$ cat config.mk
export PLATFORM = ihp-sg13g2
export DESIGN_NAME = mux4_rr_arbiter_flat
export DESIGN_NICKNAME = d
export VERILOG_FILES = /design/src/rtl/mux4_rr_arbiter_pkg.sv /design/src/rtl/mux4_rr_arbiter_if.sv /design/src/rtl/mux4_rr_arbiter_pick.sv /design/src/rtl/mux4_rr_arbiter.sv /design/src/flat_wrapper.sv
export SDC_FILE = /design/constraint.sdc
export NUM_CORES = 1
export LEC_CHECK = 0
export ABC_AREA = 1
export ABC_CLOCK_PERIOD_IN_PS = 2410
export BUFFER_PORTS_ARGS = -buffer_cell sg13g2_buf_1
export CORE_AREA = 20 20 83 86
export DETAILED_ROUTE_END_ITERATION = 12
export DIE_AREA = 0 0 103 106
export PLACE_DENSITY_LB_ADDON = 0.2
export SYNTH_ARGS = -nofsm -noshare
export SYNTH_HDL_FRONTEND = slang
export SYNTH_SLANG_ARGS = --single-unit
$ cat constraint.sdc
create_clock -name clk -period 2.41 [get_ports clk]
set_input_delay 0.482 -clock clk [delete_from_list [all_inputs] [get_ports clk]]
set_output_delay 0.482 -clock clk [all_outputs]
set_load 0.01 [all_outputs]
$ cat src/rtl/mux4_rr_arbiter_pkg.sv
// Shared types and helpers for the MUX4 round-robin arbiter.
package mux4_arb_pkg;

  localparam int unsigned NUM_REQ = 4;
  localparam int unsigned SEL_W   = 2;

  typedef enum logic {
    IDLE  = 1'b0,
    GRANT = 1'b1
  } arb_state_t;

  function automatic logic [NUM_REQ-1:0] onehot4(input logic [SEL_W-1:0] idx);
    return NUM_REQ'(1) << idx;
  endfunction

endpackage

$ cat src/rtl/mux4_rr_arbiter_if.sv
// Request/grant bundle between four requesters and the arbiter driving a MUX4 select.
interface mux4_rr_arbiter_if;
  import mux4_arb_pkg::*;

  logic [NUM_REQ-1:0] req;
  logic [NUM_REQ-1:0] gnt;
  logic [SEL_W-1:0]   sel;
  logic               busy;
  logic               owner_timeout;

  modport master (
    output req,
    input  gnt, sel, busy, owner_timeout
  );

  modport slave (
    input  req,
    output gnt, sel, busy, owner_timeout
  );
endinterface

$ cat src/rtl/mux4_rr_arbiter_pick.sv
// Combinational round-robin pick: first set request after 'last', wrapping 3->0.
module rr_pick4
  import mux4_arb_pkg::*;
(
  input  logic [NUM_REQ-1:0] req,
  input  logic [SEL_W-1:0]   last,
  output logic               any,
  output logic [SEL_W-1:0]   idx
);

  logic             found;
  logic [SEL_W-1:0] cand;

  always_comb begin
    any   = |req;
    idx   = '0;
    found = 1'b0;
    cand  = '0;
    // k=3 wraps back to 'last' itself, giving it lowest priority
    for (int unsigned k = 0; k < NUM_REQ; k++) begin
      cand = last + SEL_W'(k + 1);
      if (!found && req[cand]) begin
        idx   = cand;
        found = 1'b1;
      end
    end
  end

endmodule

$ cat src/rtl/mux4_rr_arbiter.sv
// Round-robin arbiter sharing one MUX4 among four requesters, with optional hold-time limit.
module mux4_rr_arbiter
  import mux4_arb_pkg::*;
#(
  parameter int unsigned MAX_HOLD = 8,
  parameter int unsigned CNT_W    = 4
) (
  input  logic              clk,
  input  logic              rst_n,
  mux4_rr_arbiter_if.slave  bus
);

  if ((2 ** CNT_W) <= MAX_HOLD) begin : g_cnt_w_check
    $error("CNT_W too narrow: 2**CNT_W must exceed MAX_HOLD");
  end

  localparam logic [CNT_W-1:0] HOLD_LAST =
    (MAX_HOLD == 0) ? '0 : CNT_W'(MAX_HOLD - 1);

  arb_state_t         state_q, state_d;
  logic [NUM_REQ-1:0] gnt_q, gnt_d;
  logic [SEL_W-1:0]   sel_q, sel_d;
  logic               busy_q, busy_d;
  logic               to_q, to_d;
  logic [CNT_W-1:0]   cnt_q, cnt_d;
  logic [SEL_W-1:0]   last_q, last_d;

  logic               pick_any;
  logic [SEL_W-1:0]   pick_idx;
  logic [SEL_W-1:0]   pick_last;
  logic               owner_req;
  logic               timeout_hit;

  // During a grant the owner is the rotation origin, so one picker serves both states
  assign pick_last   = (state_q == GRANT) ? sel_q : last_q;
  assign owner_req   = bus.req[sel_q];
  assign timeout_hit = (MAX_HOLD != 0) && (cnt_q == HOLD_LAST);

  rr_pick4 u_pick (
    .req  (bus.req),
    .last (pick_last),
    .any  (pick_any),
    .idx  (pick_idx)
  );

  always_comb begin
    state_d = state_q;
    gnt_d   = gnt_q;
    sel_d   = sel_q;
    busy_d  = busy_q;
    to_d    = 1'b0;
    cnt_d   = cnt_q;
    last_d  = last_q;

    case (state_q)
      IDLE: begin
        if (pick_any) begin
          state_d = GRANT;
          gnt_d   = onehot4(pick_idx);
          sel_d   = pick_idx;
          busy_d  = 1'b1;
          cnt_d   = '0;
        end
      end

      GRANT: begin
        if (!owner_req) begin
          last_d = sel_q;
          if (pick_any) begin
            gnt_d = onehot4(pick_idx);
            sel_d = pick_idx;
            cnt_d = '0;
          end else begin
            state_d = IDLE;
            gnt_d   = '0;
            busy_d  = 1'b0;
          end
        end else if (timeout_hit) begin
          // owner's bit is still set, so the pick always succeeds (self if alone)
          to_d   = 1'b1;
          last_d = sel_q;
          gnt_d  = onehot4(pick_idx);
          sel_d  = pick_idx;
          cnt_d  = '0;
        end else begin
          cnt_d = cnt_q + 1'b1;
        end
      end

      default: begin
        state_d = IDLE;
        gnt_d   = '0;
        busy_d  = 1'b0;
      end
    endcase
  end

  always_ff @(posedge clk) begin
    if (!rst_n) begin
      state_q <= IDLE;
      gnt_q   <= '0;
      sel_q   <= '0;
      busy_q  <= 1'b0;
      to_q    <= 1'b0;
      cnt_q   <= '0;
      last_q  <= SEL_W'(NUM_REQ - 1);
    end else begin
      state_q <= state_d;
      gnt_q   <= gnt_d;
      sel_q   <= sel_d;
      busy_q  <= busy_d;
      to_q    <= to_d;
      cnt_q   <= cnt_d;
      last_q  <= last_d;
    end
  end

  assign bus.gnt           = gnt_q;
  assign bus.sel           = sel_q;
  assign bus.busy          = busy_q;
  assign bus.owner_timeout = to_q;

endmodule

$ cat src/flat_wrapper.sv
// flat-port wrapper written by rule: the top's interface ports become plain ports
module mux4_rr_arbiter_flat import mux4_arb_pkg::*;
#(
  parameter int unsigned MAX_HOLD = 8,
  parameter int unsigned CNT_W    = 4
)
  (clk, rst_n, bus_req, bus_gnt, bus_sel, bus_busy, bus_owner_timeout);
  mux4_rr_arbiter_if bus_i ();
  input  logic clk;
  input  logic rst_n;
  input wire logic [$bits(bus_i.req)-1:0] bus_req;
  output wire logic [$bits(bus_i.gnt)-1:0] bus_gnt;
  output wire logic [$bits(bus_i.sel)-1:0] bus_sel;
  output wire logic [$bits(bus_i.busy)-1:0] bus_busy;
  output wire logic [$bits(bus_i.owner_timeout)-1:0] bus_owner_timeout;
  assign bus_i.req = bus_req;
  assign bus_gnt = bus_i.gnt;
  assign bus_sel = bus_i.sel;
  assign bus_busy = bus_i.busy;
  assign bus_owner_timeout = bus_i.owner_timeout;
  mux4_rr_arbiter #(.MAX_HOLD(MAX_HOLD), .CNT_W(CNT_W)) u_core (.clk(clk), .rst_n(rst_n), .bus(bus_i));
endmodule
==> results.md, run 1 <==
- Outcome: completed
- Yosys warning count: 1
- Compound-Gate Fraction of Synth Area: 9.35%
- Hold path cells: 2
- Total Routed Length: 3.14 mm
- Cell count after synthesis: 152
- Slowest CP cell: dfrbpq_1
- DRC Markers: 0
- Hold/Removal Path Class: reg2reg
- Core Footprint: between 3000 and 4000 um2
- Worst Path Arrival: approximately 1.5 ns
- F_max: between 600 and 700 MHz
- Period utilisation layout: between 50% and 60%
- Critical path class: reg2reg
- Clock latency on the worst-skew pair: 0.18 ns
- Startpoint Class: flip-flop
- Power per standard cell area: 371 nW/um2
- Gpl congestion: around 0.5
- DRT Pass-1 Iters: 4
- WL/cell: between 15 and 20 um
- XOR/XNOR share of the synthesized area: 0.771%
- Final Hold Viols: 0
- Cts hold-fix bufs: 0
- Max stage delay on crit path: between 0.3 and 0.4 ns
- Slew Limit Fails: 0
- Fin util: a little under three fifths
- Netlist cell types: 18
- Remaining global-route overflow: 0
- Average footprint of a synthesized cell: ~12 um2
- DP Wirelength: 2.58 mm
- Area contributors post-synth: dfrbpq_1, nand2_1, nand2_2
- Antenna cells: 0
- Die H: approximately 110 um
- Setup Skew: 0.00151 ns
- Total Neg Setup Slack: 0 ns
- Main combinational cell family by area after synthesis: simple AND/OR/NAND/NOR gates
- Area leader, netlist: dfrbpq_1
- Register-to-Register Path Depth: 14
- Leak Pwr: about 110 nW
- Hold Crit Start: u_core.cnt_q[3]
- Die area: 10900 um2
- Root Buffer: buf_2
- Postcts setup bufs: 0
- CP required: ~2.5 ns
- Proportion of synthesized area in mux cells: 0%
- CTS resizes: 0
- Post-synthesis sequential area ratio: 39.1%
- NumNets Final: ~190
- Vias: 983
- RR Endpoint: u_core.bus.gnt[1]
- Layout cell share with drive strength beyond 1: between 10% and 20%
- Rows: 16
- Max-cap violations: 0
- RSZ-0062 raised after global routing: no
- Max-fanout violation count: 0
- Simple-gate share of the synthesized area: 44.2%
- Share of the synthesized area in the top cell type: 39.1%
- CTS sink cnt: 15
- Hold EP: u_core.cnt_q[3]
- #FFs+latches synth: 15
- DR vias/cell: 5.31
- N_taps: 0
- Initial core utilization: 49.9%
- All-Layer GR Usage: 4.33%
- Flop2flop setup slack: 0.97 ns
- Longest Clk Path Bufs: 2
- PortBufs: 13
- Worst R2R Start: u_core.state_q
- Die width: about 100 um
- Largest net degree at the start of global routing: 9
- H-tree depth: 2
- Vias in the first global route: 961
- Final setup violation count: 0
- Area grow syn2layout: 13.1%
- IO Pins: 14
- Crit-path cells: inv_8, nand2_2, nand2_2, nand2_1, nand2_2, nand2_2, nand2_2, nor2_2, nand2_2, nand2_2, nand3_1, nor2b_1, nor2b_1, nor2b_1
- CP Max Fanout: 7
- First-pass GRT wire length: ~5.2 mm
- Clk slew on worst S/H paths: 0.05 ns
- Final ANT Viol Nets: 0
- Max IR drop VDD: approximately 3700 uV
- Initial drt markers: 50
- CP most frequent cell: nand2_2
- Worst Max-Slew Pin Slew: a little under 0.3 ns
- Mapped cell area: between 1500 and 2000 um2
- Crit. End Element: flip-flop
- Tmin final: around 1.4 ns
- Relative slew margins: 88.2%
- CTS Buf Count: 5
- CTS tree: built
- Initial antenna violation count: 0
## power breakdown
part           internal [W]  total [W]  switching, W
combinational      0.000107   0.000280      0.000173
clock             0.0000422  0.0000968     0.0000546
sequential         0.000389   0.000412     0.0000235
total              0.000538   0.000789      0.000251
## worst max path at each step
stage                     slack [ns]           start                end
final                           0.97  u_core.state_q  u_core.bus.gnt[1]
after global routing            0.80  u_core.state_q  u_core.bus.gnt[1]
after CTS                       0.95  u_core.state_q  u_core.bus.gnt[1]
after detailed placement        0.86      bus_req[1]  u_core.bus.gnt[1]
after global placement          0.89      bus_req[1]  u_core.bus.gnt[1]
after floorplan                 1.12      bus_req[2]  u_core.bus.gnt[1]
## flip-flops by register name, summed over array words and instances (netlist names)
signal                    flops
u_core.bus.gnt                4
u_core.cnt_q                  4
u_core.bus.sel                2
u_core.last_q                 2
u_core.bus.busy               1
u_core.bus.owner_timeout      1
u_core.state_q                1
## synth_stat cells
| cell | count |
|---|---|
| nand2_1 | 36 |
| inv_1 | 17 |
| nor2_1 | 16 |
| dfrbpq_1 | 15 |
| nand2_2 | 15 |
| nor2b_1 | 11 |
| a21oi_1 | 9 |
| nand3_1 | 9 |
| o21ai_1 | 8 |
| nor3_1 | 4 |
| nor2_2 | 3 |
| a22oi_1 | 2 |
| nand2b_1 | 2 |
| inv_2 | 1 |
| inv_8 | 1 |
| nor4_2 | 1 |
| tiehi | 1 |
| xnor2_1 | 1 |
## cells by family after synthesis
family                    count (synthesis)
xor gates and xnor gates                  1
other                                     1
AOI/OAI and AO/OA                        19
buffers and inverters                    19
DFF                                      15
and+or+nand+nor                          97
## cell type report
| class | count | area (um2) |
|---|---|---|
| tie | 15 | 109 |
| timing repair buffer | 13 | 94.3 |
| clock buffer | 5 | 45.4 |
| multi-input combinational | 117 | 1020 |
| clock inverter | 1 | 5.44 |
| sequential | 15 | 735 |
| fill | 221 | 1650 |
| inverter | 19 | 118 |
## cells in the final DEF, fill, tap and decap left out
cell and count:
inv_1 18, nor2_2 3, nor4_2 1, tiehi 15
xnor2_1 1, nor3_1 4, a21oi_1 9, nand3_1 9
buf_1 13, a22oi_1 2, o21ai_1 8, nand2_1 36
nor2b_1 11, buf_2 5, nand2_2 15, nand2b_1 2
dfrbpq_1 15, inv_8 1, inv_2 1, nor2_1 16
## stage by stage
stage	instance area [um2]	setup WS (ns)	hold slack, ns	total power (W)	cells
detailed placement	2080	0.859	0.276	0.000697	179
floorplan	1980	1.12	0.259	0.000630	166
finish	2130	0.974	0.283	0.000789	185
CTS	2130	0.948	0.290	0.000795	185
global route	2130	0.797	0.315	0.000847	185
global placement	2080	0.888	0.273	0.000692	179
## critical path, delay by kind of cell, from the launching register on
family                 cells  cell delay, ns
and+or+nand+nor           13            0.93
buffers and inverters      1            0.06
DFF                        1            0.33
## per-layer routing
metal	up-vias	wire, um	global-route usage [%]
Metal2	424	1640	10.9
Metal4	0	94	0
Metal3	20	1410	6.98
Metal1	539	-	-
Metal5	-	0	0
No activity file was read; power rests on OpenSTA's default activity.
==> run 2: changes to the inputs <==
Settings changed: ABC_AREA 1 to 0, ABC_CLOCK_PERIOD_IN_PS 2410 to 1510.
Clock period 2.41 ns to 1.51 ns, I/O delays scaled along.
==> results.md, run 2 <==
- Clock latency on the worst-skew pair: 0.18 ns (about the same)
- PortBufs: 13 (unchanged)
- Period utilisation layout: 84.3% (was 59.6%)
- Remaining global-route overflow: 0 (unchanged)
- Leak Pwr: 127 nW (was 111 nW)
- Most common cell after layout, fill and taps aside: buf_1 (was nand2_1)
- Cell count after synthesis: 96 (was 152)
- Antenna cells: 0 (unchanged)
- Hold Crit Start: u_core.bus.gnt[2] (was u_core.cnt_q[3])
- Outcome: completed (unchanged)
- Worst R2R Start: u_core.state_q (unchanged)
- Clk slew on worst S/H paths: 0.05 ns (about the same)
- First-pass GRT wire length: 4.38 mm (was 5.18 mm)
- CTS resizes: 0 (unchanged)
- Routed Metal4 length: 93 um (was 94 um)
- Startpoint Class: flip-flop (unchanged)
- Setup Skew: 0.00189 ns (was 0.00151 ns)
- Largest net degree at the start of global routing: 8 (was 9)
- Fillers: 241 (was 221)
- Core Footprint: 3770 um2 (unchanged)
- Total Neg Setup Slack: 0 ns (unchanged)
- Die area: 10900 um2 (unchanged)
- Area grow syn2layout: 15.9% (was 13.1%)
- Max-cap violations: 0 (unchanged)
- Cts hold-fix bufs: 0 (unchanged)
- RSZ-0062 raised after global routing: no (unchanged)
- Crit. End Element: flip-flop (unchanged)
- Layout cell share with drive strength beyond 1: 6.11% (was 14.1%)
- Top cells by count, synth: dfrbpq_1, nand3_1, nand2_1, o21ai_1 (was nand2_1, inv_1, nor2_1, dfrbpq_1, nand2_2)
- Rows: 16 (unchanged)
- Power per standard cell area: 490 nW/um2 (was 371 nW/um2)
- Pre-CTS setup slack: 0.148 ns (was 0.859 ns)
- DP Wirelength: 2.13 mm (was 2.58 mm)
- CP required: 1.57 ns (was 2.47 ns)
- DRT Pass-1 Iters: 4 (unchanged)
- DR vias/cell: 5.60 (was 5.31)
- Longest Clk Path Bufs: 2 (unchanged)
- F_max: 786 MHz (was 696 MHz)
- Detail Route Metal3 WL: 1.16 mm (was 1.41 mm)
- Worst Setup SP: u_core.state_q (unchanged)
- WL/cell: 20.4 um (was 17.0 um)
- Average footprint of a synthesized cell: 16.0 um2 (was 12.4 um2)
- Hold/Removal Path Class: reg2reg (unchanged)
- Total Routed Length: 2.67 mm (was 3.14 mm)
- Initial core utilization: 40.8% (was 49.9%)
- Slew Limit Fails: 0 (unchanged)
- Root Buffer: buf_2 (unchanged)
- Final ANT Viol Nets: 0 (unchanged)
- CTS Buf Count: 5 (unchanged)
- Vias: 734 (was 983)
- Worst Path Arrival: 1.34 ns (was 1.50 ns)
- CTS tree: built (unchanged)
- Most frequent cells in the layout: buf_1, dfrbpq_1, tiehi (was nand2_1, inv_1, nor2_1)
- Max Used Layer: Metal4 (unchanged)
- CTS sink cnt: 15 (unchanged)
- Max-fanout violation count: 0 (unchanged)
- Max IR drop VDD: 3120 uV (was 3740 uV)
- CP Max Fanout: 6 (was 7)
- Share of the synthesized area in the top cell type: 47.8% (was 39.1%)
- Final setup violation count: 0 (unchanged)
- Die width: 103 um (unchanged)
- Initial drt markers: 61 (was 50)
- #FFs+latches synth: 15 (unchanged)
- Initial antenna violation count: 0 (unchanged)
- N_taps: 0 (unchanged)
- Mapped cell area: 1540 um2 (was 1880 um2)
- All-Layer GR Usage: 3.81% (was 4.33%)
- Area contributors post-synth: dfrbpq_1, nand3_1, o21ai_1 (was dfrbpq_1, nand2_1, nand2_2)
- Final Hold Viols: 0 (unchanged)
- Yosys warning count: 1 (unchanged)
- Primary FF master, synth: dfrbpq_1 (unchanged)
- Tmin final: 1.27 ns (was 1.44 ns)
- H-tree depth: 2 (unchanged)
- DRC Markers: 0 (unchanged)
- Netlist cell types: 28 (was 18)
- Vias in the first global route: 759 (was 961)
- Metal2 WL: 1.41 mm (was 1.64 mm)
- Gpl congestion: 0.488 (was 0.495)
- Final WS setup: 0.237 ns (was 0.974 ns)
- Most common cell in the synthesized netlist: dfrbpq_1 (was nand2_1)
- Postcts setup bufs: 0 (unchanged)
- Worst Max-Slew Pin Slew: 0.346 ns (was 0.296 ns)
- IO Pins: 14 (unchanged)
- Die H: 106 um (unchanged)
- Area leader, netlist: dfrbpq_1 (unchanged)
- Critical path class: reg2reg (unchanged)
- Post-synthesis sequential area ratio: 47.8% (was 39.1%)
- Relative slew margins: 86.2% (was 88.2%)
- NumNets Final: 138 (was 192)
-- run 2: layout make-up --
type	instances	area (um2)	area share (%)
Clock buffer	5	45.4	2.54
Clock inverter	1	5.44	0.305
Inverter	5	27.2	1.53
Multi-Input combinational cell	73	738	41.4
Sequential cell	15	735	41.2
Tie cell	15	109	6.10
Timing Repair Buffer	17	123	6.92
-- run 2: cells by family (layout without fill, tap and decap cells) --
kind of cell / Yosys count / after routing / share of synthesized area, %
multiplexers: 3 / 3 / 4.95
buffers and inverters: 7 / 28 / 3.77
other: 1 / 15 / 0.472
AND/OR/NAND/NOR: 47 / 47 / 28.1
AO/OA/AOI/OAI: 23 / 23 / 15.0
flip-flops: 15 / 15 / 47.8
-- run 2: worst max-delay path: stages, from the launching register on --
cell,delay (ns)
dfrbpq_1,0.24
mux2_2,0.23
nor2b_1,0.09
a221oi_1,0.32
or4_1,0.21
a21oi_2,0.06
-- run 2: stage by stage --
| stage | instance area, um2 | hold WS (ns) | std cells | util (%) | total power (W) |
|---|---|---|---|---|---|
| final | 1780 | 0.293 | 131 | 47.3 | 0.000874 |
| after global routing | 1780 | 0.318 | 131 | 47.3 | 0.000920 |
| after CTS | 1780 | 0.297 | 131 | 47.3 | 0.000883 |
| after detailed placement | 1730 | 0.281 | 125 | 45.9 | 0.000727 |
| after global placement | 1730 | 0.280 | 125 | 45.9 | 0.000726 |
| after floorplan | 1640 | 0.271 | 110 | - | 0.000686 |
-- run 2: worst paths after layout --
check / slack [ns] / endpoint / cells after the start
max: 0.24 / u_core.bus.gnt[0] / 5
min: 0.29 / u_core.bus.gnt[2] / 2
max reg2reg: 0.24 / u_core.bus.gnt[0] / 5
min reg2reg: 0.29 / u_core.bus.gnt[2] / 2
-- run 2: metal layers --
metal / vias to the layer above / track usage (%)
Metal1: 408 / -
Metal2: 311 / 10.2
Metal3: 15 / 5.76
Metal4: 0 / 0
Metal5: - / 0
-- run 2: where the power goes --
part / switching, W / internal (W)
Sequential: 0.0000156 / 0.000569
Combinational: 0.0000776 / 0.0000559
Clock: 0.0000879 / 0.0000673
==> run 3: changes to the inputs <==
Settings changed: ABC_CLOCK_PERIOD_IN_PS 1510 to 1200.
Clock period 1.51 ns to 1.2 ns, I/O delays scaled along.
==> results.md, run 3 (synthesis results as in run 2) <==
- Outcome: completed (unchanged)
- # placed instances: 134 (was 125)
- Worst hold slack: 0.285 ns (was 0.293 ns)
- First-pass GRT wire length: 4.63 mm (was 4.38 mm)
- Die area: 10900 um2 (unchanged)
- Flip-flop and latch area: 738 um2 (was 735 um2)
- N_taps: 0 (unchanged)
- Fillers: 231 (was 241)
- Max-cap violations: 0 (unchanged)
- Slowest CP cell: dfrbpq_2 (was a221oi_1)
- PortBufs: 13 (unchanged)
- CP Max Fanout: 6 (unchanged)
- DRT Pass-1 Iters: 4 (unchanged)
- Most frequent cells in the layout: buf_1, tiehi, dfrbpq_1 (was buf_1, dfrbpq_1, tiehi)
- DR vias/cell: 5.41 (was 5.60)
- Gpl congestion: 0.490 (was 0.488)
- Post-route insts no fill: 145 (was 131)
- Final ANT Viol Nets: 0 (unchanged)
- Sw Share: 21.6% (was 20.7%)
- DRC Markers: 0 (unchanged)
- Root Buffer: buf_2 (unchanged)
- Reg power frac: 64.8% (was 67.0%)
- CTS sink cnt: 15 (unchanged)
- Leak Pwr: 123 nW (was 127 nW)
- Die width: 103 um (unchanged)
- Relative slew margins: 93.0% (was 86.2%)
- Most common cell after layout, fill and taps aside: buf_1 (unchanged)
- Worst Max-Slew Pin Slew: 0.175 ns (was 0.346 ns)
- Max-fanout violation count: 0 (unchanged)
- Crit-path cells: mux2_2, nor2b_1, a221oi_1, buf_2, o21ai_1, o21ai_1 (was mux2_2, nor2b_1, a221oi_1, or4_1, a21oi_2)
- WL/cell: 20.4 um (about the same)
- Total Neg Setup Slack: 0 ns (unchanged)
- Crit. End Element: flip-flop (unchanged)
- DP Wirelength: 2.32 mm (was 2.13 mm)
- Buf+Inv Stages, Crit Path: 1 (was 0)
- Core Footprint: 3770 um2 (unchanged)
- Initial drt markers: 52 (was 61)
- Die H: 106 um (unchanged)
- Slew Limit Fails: 0 (unchanged)
- Multi-input logic area: 742 um2 (was 738 um2)
- Layout cell share with drive strength beyond 1: 9.66% (was 6.11%)
- Final setup violation count: 0 (unchanged)
- Power per standard cell area: 598 nW/um2 (was 490 nW/um2)
- Max IR drop VDD: 2580 uV (was 3120 uV)
- Clock share of power: 17.7% (was 17.8%)
- Initial core utilization: 40.8% (unchanged)
- Startpoint Class: flip-flop (unchanged)
- Logic pwr share: 17.5% (was 15.3%)
- IO Pins: 14 (unchanged)
- Final Hold Viols: 0 (unchanged)
- Vias: 785 (was 734)
- Worst Path Arrival: 1.18 ns (was 1.34 ns)
- Clk slew on worst S/H paths: 0.05 ns (about the same)
- Longest Clk Path Bufs: 2 (unchanged)
- Internal power: 0.000890 W (was 0.000693 W)
- Rows: 16 (unchanged)
- Total Routed Length: 2.96 mm (was 2.67 mm)
- Vias in the first global route: 805 (was 759)
- CTS tree: built (unchanged)
- CP required: 1.24 ns (was 1.57 ns)
- Crit-path leading delay family: compound AO/OA/AOI/OAI gates (unchanged)
- Max stage delay on crit path: 0.21 ns (was 0.32 ns)
- NetSw: 0.000246 W (was 0.000181 W)
- CP most frequent cell: o21ai_1
- Area grow syn2layout: 23.3% (was 15.9%)
- Tmin final: 1.14 ns (was 1.27 ns)
- Remaining global-route overflow: 0 (unchanged)
- Setup Skew: 0.00680 ns (was 0.00189 ns)
- Critical path class: reg2reg (unchanged)
- Largest net degree at the start of global routing: 9 (was 8)
- NumNets Final: 152 (was 138)
- Clock latency on the worst-skew pair: 0.18 ns (about the same)
- All-Layer GR Usage: 4.06% (was 3.81%)
- Antenna cells: 0 (unchanged)
- Placed instance area: 1800 um2 (was 1730 um2)
- H-tree depth: 2 (unchanged)
- Cts hold-fix bufs: 0 (unchanged)
- Hold/Removal Path Class: in2reg (was reg2reg)
- F_max: 879 MHz (was 786 MHz)
- Period utilisation layout: 94.8% (was 84.3%)
- Initial antenna violation count: 0 (unchanged)
- Post-Layout Inst Area: 1900 um2 (was 1780 um2)
- CTS Buf Count: 5 (unchanged)
run 3: final cells by class:
class | instances | share of cell area (%)
Tie cell | 15 | 5.74
Sequential cell | 15 | 38.9
Multi-Input combinational cell | 73 | 39.1
Timing Repair Buffer | 31 | 12.1
Inverter | 5 | 1.43
Clock buffer | 5 | 2.39
Clock inverter | 1 | 0.287
run 3: power by group through the flow:
stage          clock network, W  registers, W  logic, W
2_1_floorplan                 0      0.000746  0.000118
3_3_place_gp                  0      0.000744  0.000180
3_5_place_dp                  0      0.000745  0.000185
4_1_cts                0.000209      0.000736  0.000186
5_1_grt                0.000232      0.000738  0.000221
6_report               0.000201      0.000736  0.000199
run 3: final timing paths:
path / from / cells past startpoint / to / slack [ns]
setup / recovery: u_core.state_q / 6 / u_core.bus.gnt[3] / 0.06
hold / removal: rst_n / 2 / u_core.last_q[0] / 0.29
setup reg to reg: u_core.state_q / 6 / u_core.bus.gnt[3] / 0.06
hold reg to reg: u_core.bus.gnt[2] / 2 / u_core.bus.gnt[2] / 0.30
run 3: timing repair:
action | CTS | global route
endpoints found under the setup margin | 1 | 3
gates cloned | 0 | 0
setup buffers | 0 | 5
endpoints found under the hold margin | 0 | 0
gates resized for setup | 1 | 3
run 3: stage by stage:
step | util [%] | worst slack, ns | power, W
after floorplan | - | 0.0795 | 0.000863
after global placement | 47.7 | 0.0313 | 0.000924
after detailed placement | 47.7 | -0.00618 | 0.000929
after CTS | 49.1 | 0.0212 | 0.00113
after global routing | 50.3 | -0.00455 | 0.00119
final | 50.3 | 0.0619 | 0.00114
run 3: routing by layer:
metal | vias up | wire length [um] | global-route usage, %
Metal3 | 21 | 1250 | 6.32
Metal2 | 327 | 1600 | 10.3
Metal4 | 0 | 111 | 0.184
Metal5 | - | 0 | 0
Metal1 | 437 | - | -
